**config.mk**
```make
export PLATFORM = asap7
export DESIGN_NAME = oclib_bc_serial_tx
export DESIGN_NICKNAME = d
export VERILOG_FILES = /design/src/rtl/oclib_bc_serial_tx.sv
export SDC_FILE = /design/constraint.sdc
export NUM_CORES = 1
export LEC_CHECK = 0
export ABC_CLOCK_PERIOD_IN_PS = 284
export BUFFER_PORTS_ARGS = -buffer_cell BUFx3_ASAP7_75t_R
export CORE_MARGIN = 2
export CORE_UTILIZATION = 45
export CORNER = BC
export DETAILED_ROUTE_END_ITERATION = 10
export PLACE_DENSITY = 0.67
export SLEW_MARGIN = 10
export SYNTH_ARGS = -nofsm -noshare
export SYNTH_HDL_FRONTEND = slang
export SYNTH_SLANG_ARGS = --single-unit
```
**constraint.sdc**
```tcl
# times in ps, capacitances in fF
create_clock -name clock -period 284 [get_ports clock]
set_input_delay 28.4 -clock clock [delete_from_list [all_inputs] [get_ports clock]]
set_output_delay 28.4 -clock clock [all_outputs]
set_load 2 [all_outputs]
```
**src/rtl/oclib_bc_serial_tx.sv**
```systemverilog
// Transmit half of the 1-bit asynchronous byte-channel link.
// Accepts a byte on ready/valid and sends it LSB first as start/data/stop.
// It then waits for the receiver's toggle-ack before accepting the next byte.
// Optional feature macro: OCLIB_BC_SERIAL_TX_ACK_TIMEOUT_EN (bounded WAIT_ACK with sticky ackTimeout).
module oclib_bc_serial_tx #(
  parameter int unsigned Width            = 8,
  parameter int unsigned BitCycles        = 16,
  parameter int unsigned SyncStages       = 2,
  parameter int unsigned AckTimeoutCycles = 4096
) (
  input  logic             clock,
  input  logic             reset,
  input  logic [Width-1:0] inData,
  input  logic             inValid,
  output logic             inReady,
  output logic             outData,
  input  logic             outAck,
  output logic             ackTimeout
);

  localparam int unsigned CntW = $clog2(BitCycles);
  localparam int unsigned IdxW = $clog2(Width + 1);

  // Reject parameter values the framing cannot support.
  if (Width < 1 || Width > 16 || BitCycles < 2 || SyncStages < 2 || AckTimeoutCycles < 1) begin : gBadParams
    $error("oclib_bc_serial_tx: illegal parameter value");
  end

  typedef enum logic [2:0] {IDLE, START, DATA, STOP, WAIT_ACK} state_t;

  state_t                state, stateNxt;
  logic [CntW-1:0]       bitCnt, bitCntNxt;
  logic [IdxW-1:0]       bitIdx, bitIdxNxt;
  logic [Width-1:0]      shift, shiftNxt;
  logic [SyncStages-1:0] ackSync;
  logic                  ackSeen, ackSeenNxt;
  logic                  outDataNxt, inReadyNxt;
  logic                  ackPending, bitDone, toHit;

  assign ackPending = (ackSync[SyncStages-1] != ackSeen);
  assign bitDone    = (bitCnt == CntW'(BitCycles - 1));

`ifdef OCLIB_BC_SERIAL_TX_ACK_TIMEOUT_EN
  localparam int unsigned ToW = $clog2(AckTimeoutCycles + 1);
  logic [ToW-1:0] toCnt;

  assign toHit = (toCnt == ToW'(AckTimeoutCycles - 1));

  // Count WAIT_ACK cycles without an ack; the flag stays set until reset.
  always_ff @(posedge clock or negedge reset) begin
    if (!reset) begin
      toCnt      <= '0;
      ackTimeout <= 1'b0;
    end else begin
      if (state == WAIT_ACK && !ackPending && !toHit) toCnt <= toCnt + ToW'(1);
      else                                            toCnt <= '0;
      if (state == WAIT_ACK && !ackPending && toHit) ackTimeout <= 1'b1;
    end
  end
`else
  assign toHit      = 1'b0;
  assign ackTimeout = 1'b0;
`endif

  // Bring the asynchronous toggle-ack into the clock domain.
  always_ff @(posedge clock or negedge reset) begin
    if (!reset) ackSync <= '0;
    else        ackSync <= {ackSync[SyncStages-2:0], outAck};
  end

  // State register.
  always_ff @(posedge clock or negedge reset) begin
    if (!reset) state <= IDLE;
    else        state <= stateNxt;
  end

  // Next-state, datapath and registered-output next values.
  always_comb begin
    stateNxt   = state;
    bitCntNxt  = bitCnt;
    bitIdxNxt  = bitIdx;
    shiftNxt   = shift;
    ackSeenNxt = ackSeen;
    outDataNxt = 1'b1;
    unique case (state)
      IDLE: begin
        if (inValid && inReady) begin
          shiftNxt  = inData;
          bitCntNxt = '0;
          bitIdxNxt = '0;
          stateNxt  = START;
        end
      end
      START: begin
        outDataNxt = 1'b0;
        if (bitDone) begin
          bitCntNxt = '0;
          stateNxt  = DATA;
        end else begin
          bitCntNxt = bitCnt + CntW'(1);
        end
      end
      DATA: begin
        outDataNxt = shift[0];
        if (bitDone) begin
          bitCntNxt = '0;
          shiftNxt  = shift >> 1;
          bitIdxNxt = bitIdx + IdxW'(1);
          if (bitIdx == IdxW'(Width - 1)) stateNxt = STOP;
        end else begin
          bitCntNxt = bitCnt + CntW'(1);
        end
      end
      STOP: begin
        if (bitDone) begin
          bitCntNxt = '0;
          stateNxt  = WAIT_ACK;
        end else begin
          bitCntNxt = bitCnt + CntW'(1);
        end
      end
      WAIT_ACK: begin
        if (ackPending) begin
          ackSeenNxt = ackSync[SyncStages-1];
          stateNxt   = IDLE;
        end else if (toHit) begin
          stateNxt = IDLE;
        end
      end
      default: stateNxt = IDLE;
    endcase
    inReadyNxt = (stateNxt == IDLE);
  end

  // Datapath and output registers; outData lags the state by one cycle.
  always_ff @(posedge clock or negedge reset) begin
    if (!reset) begin
      bitCnt  <= '0;
      bitIdx  <= '0;
      shift   <= '0;
      ackSeen <= 1'b0;
      outData <= 1'b1;
      inReady <= 1'b0;
    end else begin
      bitCnt  <= bitCntNxt;
      bitIdx  <= bitIdxNxt;
      shift   <= shiftNxt;
      ackSeen <= ackSeenNxt;
      outData <= outDataNxt;
      inReady <= inReadyNxt;
    end
  end

endmodule

```
# ---- Yosys cells after proc, flatten, opt, wreduce, memory -nomap -nowiden
# Index checks and enable logic that the tools add are counted.
dict set report word_totals {
  output_inout_bits 3
  latchBits 0
  reg_bits 24
  rom_bits 0
  word_cells 44
  n_memories 0
  ram_bits 0
}
dict set report classes {
  bitwise 0
  order_cmp 0
  n_shift 0
  div 0
  n_mul 0
  n_reduce_logical 9
  mux 16
  n_addsub 2
  n_eq_ne 9
}
# cell count
set ops {}
lappend ops {{2-to-1 mux 3 bit} 6}
lappend ops {{2-to-1 mux 8 bit} 2}
lappend ops {{one-hot mux 4 bit (2 select lines)} 2}
lappend ops {{one-hot mux 8 bit (2 select lines)} 1}
lappend ops {{one-hot mux 3 bit (5 select lines)} 1}
lappend ops {{2-to-1 mux 4 bit} 3}
lappend ops {{adder 4 x 1 -> 4 bit (second input constant)} 2}
lappend ops {{== test 3 x 2 -> 1 bit (second input constant)} 2}
lappend ops {{zero test 3 bit} 2}
lappend ops {{== test 4 x 3 -> 1 bit (second input constant)} 1}
lappend ops {{== test 4 bit (second input constant)} 1}
lappend ops {{!= test 2 bit (second input constant)} 2}
lappend ops {{AND reduction 2 bit} 2}
lappend ops {{nonzero test 2 bit} 2}
lappend ops {{== test 3 x 1 -> 1 bit (second input constant)} 1}
lappend ops {{== test 3 bit (second input constant)} 1}
lappend ops {{AND reduction 3 bit} 1}
lappend ops {{OR reduction 3 bit} 1}
lappend ops {{one-hot mux 1 bit (2 select lines)} 1}
lappend ops {{logical AND 1 bit} 1}
lappend ops {{!= test 1 bit} 1}

# ---- Logic depth before layout (Yosys ltp)
# Gate-level depths: netlist of run 1.
dict set report logic_depth {
  depth_word 5
  mapped_depth 6
}

# ---- Worst setup path before layout of run 1
# No wires, ideal clock.
dict set report synth_timing {
  path_kind {reg2reg}
  from {register bitCnt[0]}
  to {register bitIdx[0]}
  path_slack_ps 93.4
  arrival_time_ps 175.2
  path_buffers 1
  stages_incl_launch_ff 6
  path_cell_list {DFFASRHQNx1 -> OR4x1 -> OR4x2 -> BUFx6f -> OR2x2 -> OAI21x1}
}
dict set report synth_via {
  elab_chain_len 3
}
# element line_no
set synth_rtl {}
lappend synth_rtl {{from (decl)} 32} ;# logic [CntW-1:0] bitCnt, bitCntNxt;
lappend synth_rtl {{from (signal assigned)} 145} ;# bitCnt <= bitCntNxt;
lappend synth_rtl {{== test 4 bit} 41} ;# assign bitDone = (bitCnt == CntW'(BitCycles - 1));
lappend synth_rtl {{!= test 2 bit (no source line)} --}
lappend synth_rtl {{AND reduction 3 bit (no source line)} --}
lappend synth_rtl {{to (signal assigned)} 146} ;# bitIdx <= bitIdxNxt;
lappend synth_rtl {{to (decl)} 33} ;# logic [IdxW-1:0] bitIdx, bitIdxNxt;
# Every way passes these cells.
# A chain may end at the register's enable or synchronous reset.

# ---- Final worst setup path of run 1
dict set report layout_timing {
  from {register state[0]}
  to {register bitIdx[1]}
}
dict set report layout_via {
  elab_chain_len 3
  word_cells_on_any_way 7
  classes_between {eq/ne (3); mux (1); reduce/logical (3)}
}
# element line_no
set layout_rtl {}
lappend layout_rtl {{from (decl)} 31} ;# state_t state, stateNxt;
lappend layout_rtl {{from (signal assigned)} 74} ;# else state <= stateNxt;
lappend layout_rtl {{== test 3 x 2 -> 1 bit or zero test 3 bit (tied branches)} 85} ;# unique case (state)
lappend layout_rtl {{!= test 2 bit (no source line) or nonzero test 2 bit (tied branches)} --}
lappend layout_rtl {{AND reduction 3 bit (no source line)} --}
# Several ways; a longest one is shown, not always the timed one.

==> impl_metrics.py, run 1 <==
metrics = {
    "outcome": {
        "status": "finished, final reports clean",
    },
    "synthesis": {
        "ys_seq_area_frac": 0.466,
        "synth_cell_types": 36,
        "synth.avg_cell_area_sq_um": 0.140,
        "synth-main-ff-cell": "DFFASRHQNx1",
        "synth_area_sq_um": 19.5,
        "ys.warnings.count": 1,
        "ys_seq_elements": 24,
        "async_flop_share": 1.00,
        "synthCells": 139,
    },
    "die": {
        "core_area_sq_um": 40.2,
        "die_area_sq_um": 112,
        "io_pins": 15,
        "rows": 23,
        "die_w_um": 10.6,
        "start_util": 0.485,
        "dieHeight_um": 10.6,
    },
    "global_route": {
        "first_global_vias": 1240,
        "grt_overflow_total": 0,
        "grt_first_pass_wirelength_um": 551,
        "grt_max_degree": 25,
        "grt_usage": 0.0371,
    },
    "clock_network": {
        "cts_tree": "built",
        "htreeDepth": 1,
        "cts.path.max_buffers": 2,
        "cts_root_buf": "BUFx2",
        "cts.clk_slew.worst_paths_ps": 29,
        "cts_sinks": 24,
        "clk_latency_ps": 36,
        "cts_setup_buffers": 0,
        "cts_inserted_buffers": 3,
    },
    "critical_path": {
        "worstReg2RegStart": "state[0]",
        "path_depth": 4,
        "cp_max_fo": 15,
        "crit_family": "simple AND/OR/NAND/NOR gates",
        "critPathLaunch": "state[0]",
        "path_class": "register to register",
        "worstPathArrival_ps": 256,
        "slowest_stage": "DFFASRHQNx1",
        "path_cells": "INVx1 -> OR4x2 -> NAND2x2 -> AO32x1",
        "required_ps": 307,
        "slowest_delay_ps": 75,
        "startpoint_type": "register",
        "cp.buffers_inverters": 1,
        "r2r_slack_ps": 51,
        "cp-endpoint": "bitIdx[1]",
        "r2r-end": "bitIdx[1]",
        "end_kind": "register",
        "worstRegToRegCells": 4,
    },
    "layout": {
        "nNetsFinal": 189,
        "stdcell_count": 222,
        "diodes": 0,
        "nFillCells": 219,
        "synthToLayoutAreaGrowth_pct": 18.2,
        "drive_gt1_frac": 0.256,
    },
    "drt": {
        "vias_per_cell": 5.98,
        "first_pass_iters": 2,
        "wl_um": 337,
        "drt_first_iter_violations": 25,
        "vias": 1327,
        "wl_per_cell_um": 1.52,
        "ant_nets": 0,
        "wl_m2_um": 135,
        "dr_wl_m4_um": 24,
        "drc": 0,
        "route.m3.wl_um": 162,
    },
    "sta": {
        "hold_ws_ps": 3.38,
        "setup_viol": 0,
        "max-slew-margin-rel": 0.742,
        "fin_tns_setup_ps": 0,
        "period_share": 0.820,
        "drv_slew": 0,
        "fin_crit_ps": 233,
        "max_freq_ghz": 4.29,
        "worst_pin_slew_ps": 82.5,
        "fin_skew_ps": 3.16,
        "rsz0062_at_grt": "false",
        "hold_viol": 0,
        "worst_slack_ps": 51.1,
    },
    "placement": {
        "hpwl_um": 257,
        "place_ws_ps": 56.4,
        "portBuffers": 13,
        "place.gp.congestion": 0.495,
        "dp_cells": 215,
    },
    "power_and_ir_drop": {
        "vdd_drop_max_mv": 2.36,
        "power.density_mw_per_mm2": 7160,
        "p_leak_nw": 12.5,
    },
    "flow_run": {
        "max_cap_viol_count": 0,
    },
    "hold_path": {
        "hp-class": "primary input to async pin",
    },
}
[layout by cell type, fill, tap and decap left out, types with 5 or more instances in the layout]
cell type,count
AND4x1,8
TIEHIx1,24
AND3x1,11
BUFx3,14
OR3x1,5
INVx1,25
AO21x1,11
BUFx2,6
AO21x2,7
DFFASRHQNx1,24
[worst min path at each step]
| stage | startpoint | to | slack [ps] | cells past startpoint |
|---|---|---|---|---|
| floorplan | reset | outData | 3 | 0 |
| global placement | outAck | ackSync[0] | 29 | 1 |
| detailed placement | outAck | ackSync[0] | 29 | 1 |
| global route | reset | state[2] | 3 | 2 |
| finish | reset | ackSync[0] | 3 | 2 |
| CTS | reset | ackSync[0] | 4 | 2 |
[routing by layer]
| metal | share of wire | GRT usage | vias to the layer above |
|---|---|---|---|
| M4 | 0.071 | 0.0122 | 13 |
| M7 | 0 | 0 | - |
| M1 | - | - | 523 |
| M5 | 0.045 | 0.0148 | 0 |
| M3 | 0.48 | 0.0729 | 69 |
| M2 | 0.40 | 0.0807 | 722 |
| M6 | 0 | 0 | 0 |
[registers in the layout, summed over array words and instances, names as in the netlist]
register,count
outData,1
bitCnt,4
state,3
ackSeen,1
bitIdx,4
inReady,1
ackSync,2
shift,8
[synthesized netlist by cell type (2+ instances only)]
cell type / n / area (sq um)
AND2x2: 2 / 0.175
OR3x1: 5 / 0.437
BUFx2: 4 / 0.292
AO21x2: 7 / 0.714
AO22x1: 2 / 0.262
AOI21x1: 2 / 0.233
OR2x2: 3 / 0.262
INVx1: 25 / 1.09
AO21x1: 11 / 0.962
AND3x1: 11 / 0.962
NOR2x1: 3 / 0.262
AO31x2: 2 / 0.467
DFFASRHQNx1: 24 / 9.10
NAND2x2: 2 / 0.292
AND4x1: 8 / 0.816
OAI21x1: 3 / 0.350
NAND2x1: 3 / 0.262
OR5x1: 2 / 0.233
OR4x1: 3 / 0.306
[kinds of logic after synthesis]
group                  share of synthesized area
AND/OR/NAND/NOR                            0.226
buffers and inverters                     0.0919
XOR/XNOR                                  0.0164
other                                    0.00448
AO/OA/AOI/OAI                              0.194
flip-flops                                 0.466
[stage by stage]
stage / cell area, sq um / power, mW / utilization
3_5_place_dp: 22.4 / 0.0985 / 0.558
5_1_grt: 23.1 / 0.171 / 0.573
2_1_floorplan: 20.5 / 0.0913 / -
4_1_cts: 23.1 / 0.167 / 0.573
3_3_place_gp: 22.4 / 0.0984 / 0.558
6_report: 23.1 / 0.165 / 0.573
[timing repair]
action / CTS / global route
gates resized for setup: 0 / 0
hold buffers: 3 / 0
setup endpoints to repair: 0 / 0
hold endpoints to repair: 24 / 0
[final cells by class]
cell class	count	area [sq um]	share of cell area
multi-input combinational	80	8.53	0.370
clock buffer	4	0.394	0.0171
sequential	24	9.10	0.395
tie	25	1.09	0.0474
timing repair buffer	17	1.44	0.0626
tap	46	1.34	0.0582
inverter	26	1.15	0.0500
[report_power, final]
part / switching (mW) / total, mW / leakage, nW / internal, mW
registers: 0.000366 / 0.0833 / 2.64 / 0.0829
clock network: 0.0378 / 0.0681 / 0.283 / 0.0303
logic: 0.00776 / 0.0136 / 9.54 / 0.00578
total: 0.0459 / 0.165 / 12.5 / 0.119
No activity file was read; power rests on OpenSTA's default activity.
==> run 2, diff against run 1 <==
--- a/config.mk
+++ b/config.mk
@@ -5,7 +5,8 @@
 export SDC_FILE = /design/constraint.sdc
 export NUM_CORES = 1
 export LEC_CHECK = 0
-export ABC_CLOCK_PERIOD_IN_PS = 284
+export ABC_AREA = 1
+export ABC_CLOCK_PERIOD_IN_PS = 220
 export BUFFER_PORTS_ARGS = -buffer_cell BUFx3_ASAP7_75t_R
 export CORE_MARGIN = 2
 export CORE_UTILIZATION = 45
==> constraint.sdc (replaced) <==
# times in ps, capacitances in fF
create_clock -name clock -period 220 [get_ports clock]
set_input_delay 22 -clock clock [delete_from_list [all_inputs] [get_ports clock]]
set_output_delay 22 -clock clock [all_outputs]
set_load 2 [all_outputs]
==> run 2 against run 1 <==
Compared with the run above:
- final cell count up 9.0%
- via count up 1.4%
- combinational power up 76%
- sequential share of layout area down 2.7 points
- core utilization down 0.65 points
- critical path type unchanged
==> impl_metrics.py, run 2 <==
metrics = {
    "placement": {
        "post_dp_cell_area_sq_um": 24.1,
        "place_ws_ps": 26.3,
        "portBuffers": 13,
        "hpwl_um": 247,
        "place.gp.congestion": 0.512,
    },
    "clock_network": {
        "clk_latency_ps": 36,
        "cts_tree": "built",
        "cts_inserted_buffers": 3,
        "cts_sinks": 24,
        "cts.path.max_buffers": 2,
        "cts_root_buf": "BUFx2",
        "cts.clk_slew.worst_paths_ps": 30,
        "htreeDepth": 1,
        "cts-resized-gates": 0,
    },
    "die": {
        "die_area_sq_um": 117,
        "dieHeight_um": 10.8,
        "die_w_um": 10.8,
        "core_area_sq_um": 43.7,
        "io_pins": 15,
        "start_util": 0.481,
        "rows": 24,
    },
    "sta": {
        "worst_pin_slew_ps": 57.1,
        "hold_ws_ps": 4.45,
        "worst_slack_ps": 20.2,
        "hold_viol": 0,
        "period_share": 0.908,
        "max-slew-margin-rel": 0.822,
        "setup_viol": 0,
        "fin_crit_ps": 200,
        "drv_slew": 0,
        "rsz0062_at_grt": "false",
        "fin_tns_setup_ps": 0,
        "max_freq_ghz": 5.00,
        "fin_skew_ps": 3.81,
    },
    "drt": {
        "vias_per_cell": 5.56,
        "wl_per_cell_um": 1.31,
        "first_pass_iters": 4,
        "wl_um": 318,
        "ant_nets": 0,
        "drc": 0,
        "drt_first_iter_violations": 46,
        "vias": 1345,
    },
    "critical_path": {
        "required_ps": 251,
        "cp_max_fo": 14,
        "worstPathArrival_ps": 231,
        "path_class": "register to register",
        "startpoint_type": "register",
        "end_kind": "register",
    },
    "power_and_ir_drop": {
        "power.density_mw_per_mm2": 8290,
        "vdd_drop_max_mv": 2.36,
        "p_leak_nw": 12.9,
        "power_uw": 205,
    },
    "hold_path": {
        "hp-class": "primary input to register",
    },
    "global_route": {
        "first_global_vias": 1244,
        "grt_max_degree": 22,
        "grt_first_pass_wirelength_um": 559,
        "grt_usage": 0.0343,
        "grt_overflow_total": 0,
    },
    "synthesis": {
        "ys_seq_elements": 24,
        "synth.avg_cell_area_sq_um": 0.139,
        "synth_top_area_frac": 0.433,
        "synth_top_area_cell": "DFFASRHQNx1",
        "ys.warnings.count": 1,
        "synth-main-ff-cell": "DFFASRHQNx1",
        "synth_area_sq_um": 21.0,
        "synthCells": 151,
        "synth_cell_types": 24,
        "ys_seq_area_frac": 0.433,
        "synth_area_leaders": "DFFASRHQNx1 (43%), NOR2x1 (12%), AO21x1 (6.7%), AOI21x1 (6.1%), OAI21x1 (5.5%)",
        "async_flop_share": 1.00,
        "ys_top_cells_by_count": "NOR2x1 (28), DFFASRHQNx1 (24), INVx1 (23), AO21x1 (16), AOI21x1 (11)",
        "synth_most_common_cell": "NOR2x1",
    },
    "layout": {
        "final_common_cell": "NOR2x1",
        "multi_input_area_sq_um": 9.77,
        "regArea_sq_um": 9.10,
        "synthToLayoutAreaGrowth_pct": 17.8,
        "top_register": "shift",
        "nNetsFinal": 208,
        "diodes": 0,
        "layout_common_cells": "NOR2x1 (28), DFFASRHQNx1 (24), TIEHIx1 (24), INVx1 (23), BUFx3 (17)",
        "largest_reg_flops": 8,
        "nFillCells": 243,
        "drive_gt1_frac": 0.227,
        "post-route-cell-area_sq_um": 24.8,
        "reg_top3": "shift (8), bitCnt (4), bitIdx (4)",
    },
    "flow_run": {
        "max_cap_viol_count": 0,
    },
    "outcome": {
        "status": "finished, final reports clean",
    },
}
-- run 2: cell types whose count changed after synthesis, moves of 3 or more --
cell	delta
NOR2x1	+25
BUFx2	-3
AOI21x1	+9
AND3x1	-8
NAND2x2	+3
NAND2x1	+3
AO21x1	+5
OR3x1	-5
OA21x2	+3
AND4x1	-8
OR2x2	-3
OAI21x1	+7
AO21x2	-7
-- run 2: power breakdown --
part / total (mW) / internal (mW) / switching (mW)
clock: 0.0662 / 0.0188 / 0.0474
sequential: 0.115 / 0.114 / 0.00146
combinational: 0.0239 / 0.0106 / 0.0133
total: 0.205 / 0.143 / 0.0621
-- run 2: logic make-up after synthesis --
kind of cell | after synthesis | share of synthesized area
compound gates | 41 | 0.202
xor+xnor | 2 | 0.0153
buf+inv | 31 | 0.0985
flops | 24 | 0.433
other cells | 2 | 0.00416
simple gates | 51 | 0.247
-- run 2: final cells by class --
cell class                      instances  share of cell area
Inverter                               24              0.0453
Timing Repair Buffer                   24              0.0836
Sequential cell                        24               0.367
Tap cell                               48              0.0565
Clock buffer                            3             0.00883
Tie cell                               25              0.0441
Multi-Input combinational cell         94               0.394
-- run 2: path summary, 6_finish.rpt --
| kind | from | end | slack (ps) | depth (start not counted) |
|---|---|---|---|---|
| max | state[1] | shift[0] | 20 | 7 |
| min | outAck | ackSync[0] | 4 | 3 |
| max reg2reg | state[1] | shift[0] | 20 | 7 |
| min reg2reg | ackSync[0] | ackSync[1] | 32 | 1 |
| max in group asynchronous | reset | bitCnt[0] | 172 | 4 |
| min in group asynchronous | reset | bitCnt[1] | 9 | 3 |
-- run 2: routing by layer --
metal  track usage  routed length [um]  share of wire
M7               0                   0              0
M5          0.0102                   9          0.028
M3          0.0665                 157           0.49
M6               0                   0              0
M2          0.0747                 122           0.38
M4          0.0156                  28          0.088
-- run 2: metrics by stage --
step	util	cells
5_1_grt	0.566	242
3_3_place_gp	0.551	233
3_5_place_dp	0.551	233
6_report	0.566	242
2_1_floorplan	-	174
4_1_cts	0.566	242
-- run 2: repair_timing --
item / CTS / global route
setup buffers: 0 / 0
hold endpoints to repair: 26 / 0
hold buffers: 6 / 0
setup endpoints to repair: 0 / 0
-- run 2: critical path: stages (launching register included) --
cell and delay (ps):
DFFASRHQNx1 68, NAND2x2 24, NOR2x2 15, NAND2x2 13, OAI21x1 24, BUFx6f 27
NOR2x1 12, AOI21x1 8
==> run 3, diff against run 2 <==
--- a/config.mk
+++ b/config.mk
@@ -12,7 +12,7 @@
 export CORE_UTILIZATION = 45
 export CORNER = BC
 export DETAILED_ROUTE_END_ITERATION = 10
-export PLACE_DENSITY = 0.67
+export PLACE_DENSITY = 0.76
 export SLEW_MARGIN = 10
 export SYNTH_ARGS = -nofsm -noshare
 export SYNTH_HDL_FRONTEND = slang
==> run 3 against run 2 <==
Compared with the run above:
- largest cell class unchanged
- maximum frequency grew 1.1%
- global-route usage fell by 0.097 points
- sequential power hardly changed
- via count shrank 1.0%
- sequential cell count did not move
- clock-buffer cell count unchanged
- critical endpoint unchanged
- die area unchanged
- final cell count rose by 1.2%
- critical path type unchanged
==> impl_metrics.py, run 3 (synthesis results as in run 2) <==
metrics = {
    "die": {
        "die_w_um": 10.8,
        "core_area_sq_um": 43.7,
        "die_area_sq_um": 117,
        "io_pins": 15,
        "start_util": 0.481,
        "rows": 24,
        "dieHeight_um": 10.8,
    },
    "clock_network": {
        "clk_latency_ps": 37,
        "cts_inserted_buffers": 3,
        "cts-resized-gates": 0,
        "cts.clk_slew.worst_paths_ps": 32,
        "htreeDepth": 1,
        "cts_tree": "built",
        "cts_sinks": 24,
        "cts_root_buf": "BUFx2",
        "cts.path.max_buffers": 2,
    },
    "power_and_ir_drop": {
        "vdd_drop_max_mv": 2.28,
        "power_uw": 214,
        "p_leak_nw": 13.1,
        "power.density_mw_per_mm2": 8560,
    },
    "sta": {
        "hold_viol": 0,
        "max_freq_ghz": 5.06,
        "fin_tns_setup_ps": 0,
        "drv_slew": 0,
        "worst_slack_ps": 22.4,
        "period_share": 0.898,
        "setup_viol": 0,
        "rsz0062_at_grt": "false",
        "max-slew-margin-rel": 0.766,
        "fin_crit_ps": 198,
        "fin_skew_ps": 3.51,
        "worst_pin_slew_ps": 74.8,
    },
    "critical_path": {
        "r2r-end": "shift[0]",
        "worstReg2RegStart": "state[1]",
        "end_kind": "register",
        "cp-endpoint": "shift[0]",
        "required_ps": 246,
        "path_class": "register to register",
        "r2r_slack_ps": 22,
        "worstPathArrival_ps": 224,
        "critPathLaunch": "state[1]",
        "crit_family": "flip-flops",
        "cp_max_fo": 14,
        "cp.buffers_inverters": 1,
        "slowest_stage": "DFFASRHQNx1",
        "startpoint_type": "register",
        "slowest_delay_ps": 69,
        "path_depth": 6,
        "critical_path.most_common_cell": "NAND2x2",
        "worstRegToRegCells": 6,
        "path_cells": "NAND2x2 -> NOR2x2 -> NAND2x2 -> OAI21x1 -> BUFx6f -> AOI21x1",
    },
    "layout": {
        "layout_common_cells": "NOR2x1 (28), DFFASRHQNx1 (24), TIEHIx1 (24), INVx1 (23), BUFx3 (18)",
        "largest_reg_flops": 8,
        "reg_top3": "shift (8), bitCnt (4), bitIdx (4)",
        "post-route-cell-area_sq_um": 25.0,
        "diodes": 0,
        "final_common_cell": "NOR2x1",
        "nFillCells": 222,
        "drive_gt1_frac": 0.239,
        "synthToLayoutAreaGrowth_pct": 18.9,
        "final_util": 0.572,
        "top_register": "shift",
        "nNetsFinal": 210,
    },
    "drt": {
        "vias": 1331,
        "first_pass_iters": 2,
        "route.m3.wl_um": 149,
        "drc": 0,
        "drt_first_iter_violations": 27,
        "dr_wl_m4_um": 24,
        "wl_per_cell_um": 1.27,
        "wl_um": 311,
        "ant_nets": 0,
        "vias_per_cell": 5.43,
        "wl_m2_um": 121,
    },
    "global_route": {
        "grt_max_degree": 24,
        "grt_usage": 0.0334,
        "grt_first_pass_wirelength_um": 542,
        "first_global_vias": 1245,
        "grt_overflow_total": 0,
    },
    "placement": {
        "hpwl_um": 244,
        "place.gp.congestion": 0.510,
        "portBuffers": 13,
        "place_ws_ps": 25.6,
        "post_dp_cell_area_sq_um": 24.2,
    },
    "flow_run": {
        "max_cap_viol_count": 0,
    },
    "hold_path": {
        "hp-class": "primary input to register",
    },
    "outcome": {
        "status": "finished, final reports clean",
    },
}
-- run 3: what timing repair did --
action / 4_1_cts / 5_1_grt
setup buffers: 0 / 0
hold buffers: 7 / 0
hold endpoints to repair: 26 / 0
-- run 3: how the worst min path moves through the flow --
stage | from | endpoint | slack (ps) | depth (start not counted)
floorplan | reset | outData | -4 | 0
global placement | outAck | ackSync[0] | 22 | 1
detailed placement | outAck | ackSync[0] | 22 | 1
CTS | outAck | ackSync[0] | 3 | 3
global route | inData[2] | shift[2] | 3 | 4
finish | outAck | ackSync[0] | 4 | 3
-- run 3: through the flow --
| stage | hold WS (ps) | std cells |
|---|---|---|
| after detailed placement | 22.4 | 234 |
| after global routing | 2.60 | 245 |
| after CTS | 3.18 | 245 |
| after global placement | 22.2 | 234 |
| after floorplan | -3.79 | 174 |
| final | 3.63 | 245 |
-- run 3: power breakdown --
part	switching, mW	total (mW)	internal, mW
logic	0.0133	0.0243	0.0109
clock network	0.0529	0.0744	0.0214
registers	0.00147	0.115	0.114
total	0.0678	0.214	0.146
-- run 3: final cells by class --
type                       count  area (sq um)  area share
multi-input combinational     94          9.77       0.391
sequential                    24          9.10       0.364
timing repair buffer          26          2.23      0.0892
tap                           48          1.40      0.0560
inverter                      24          1.12      0.0449
tie                           25          1.09      0.0437
clock buffer                   3         0.219     0.00875
clock inverter                 1        0.0729     0.00292
-- run 3: worst register-to-register path, stage delays in order (launching register included) --
cell         delay (ps)
DFFASRHQNx1          69
NAND2x2              25
NOR2x2               16
NAND2x2              13
OAI21x1              24
BUFx6f               28
AOI21x1              13
-- run 3: metal layers --
layer | global-route usage | part of all wire | vias to the layer above
M1 | - | - | 535
M3 | 0.0634 | 0.48 | 60
M6 | 0 | 0 | 0
M7 | 0 | 0 | -
M5 | 0.0140 | 0.051 | 0
M2 | 0.0731 | 0.39 | 720
M4 | 0.0123 | 0.077 | 16
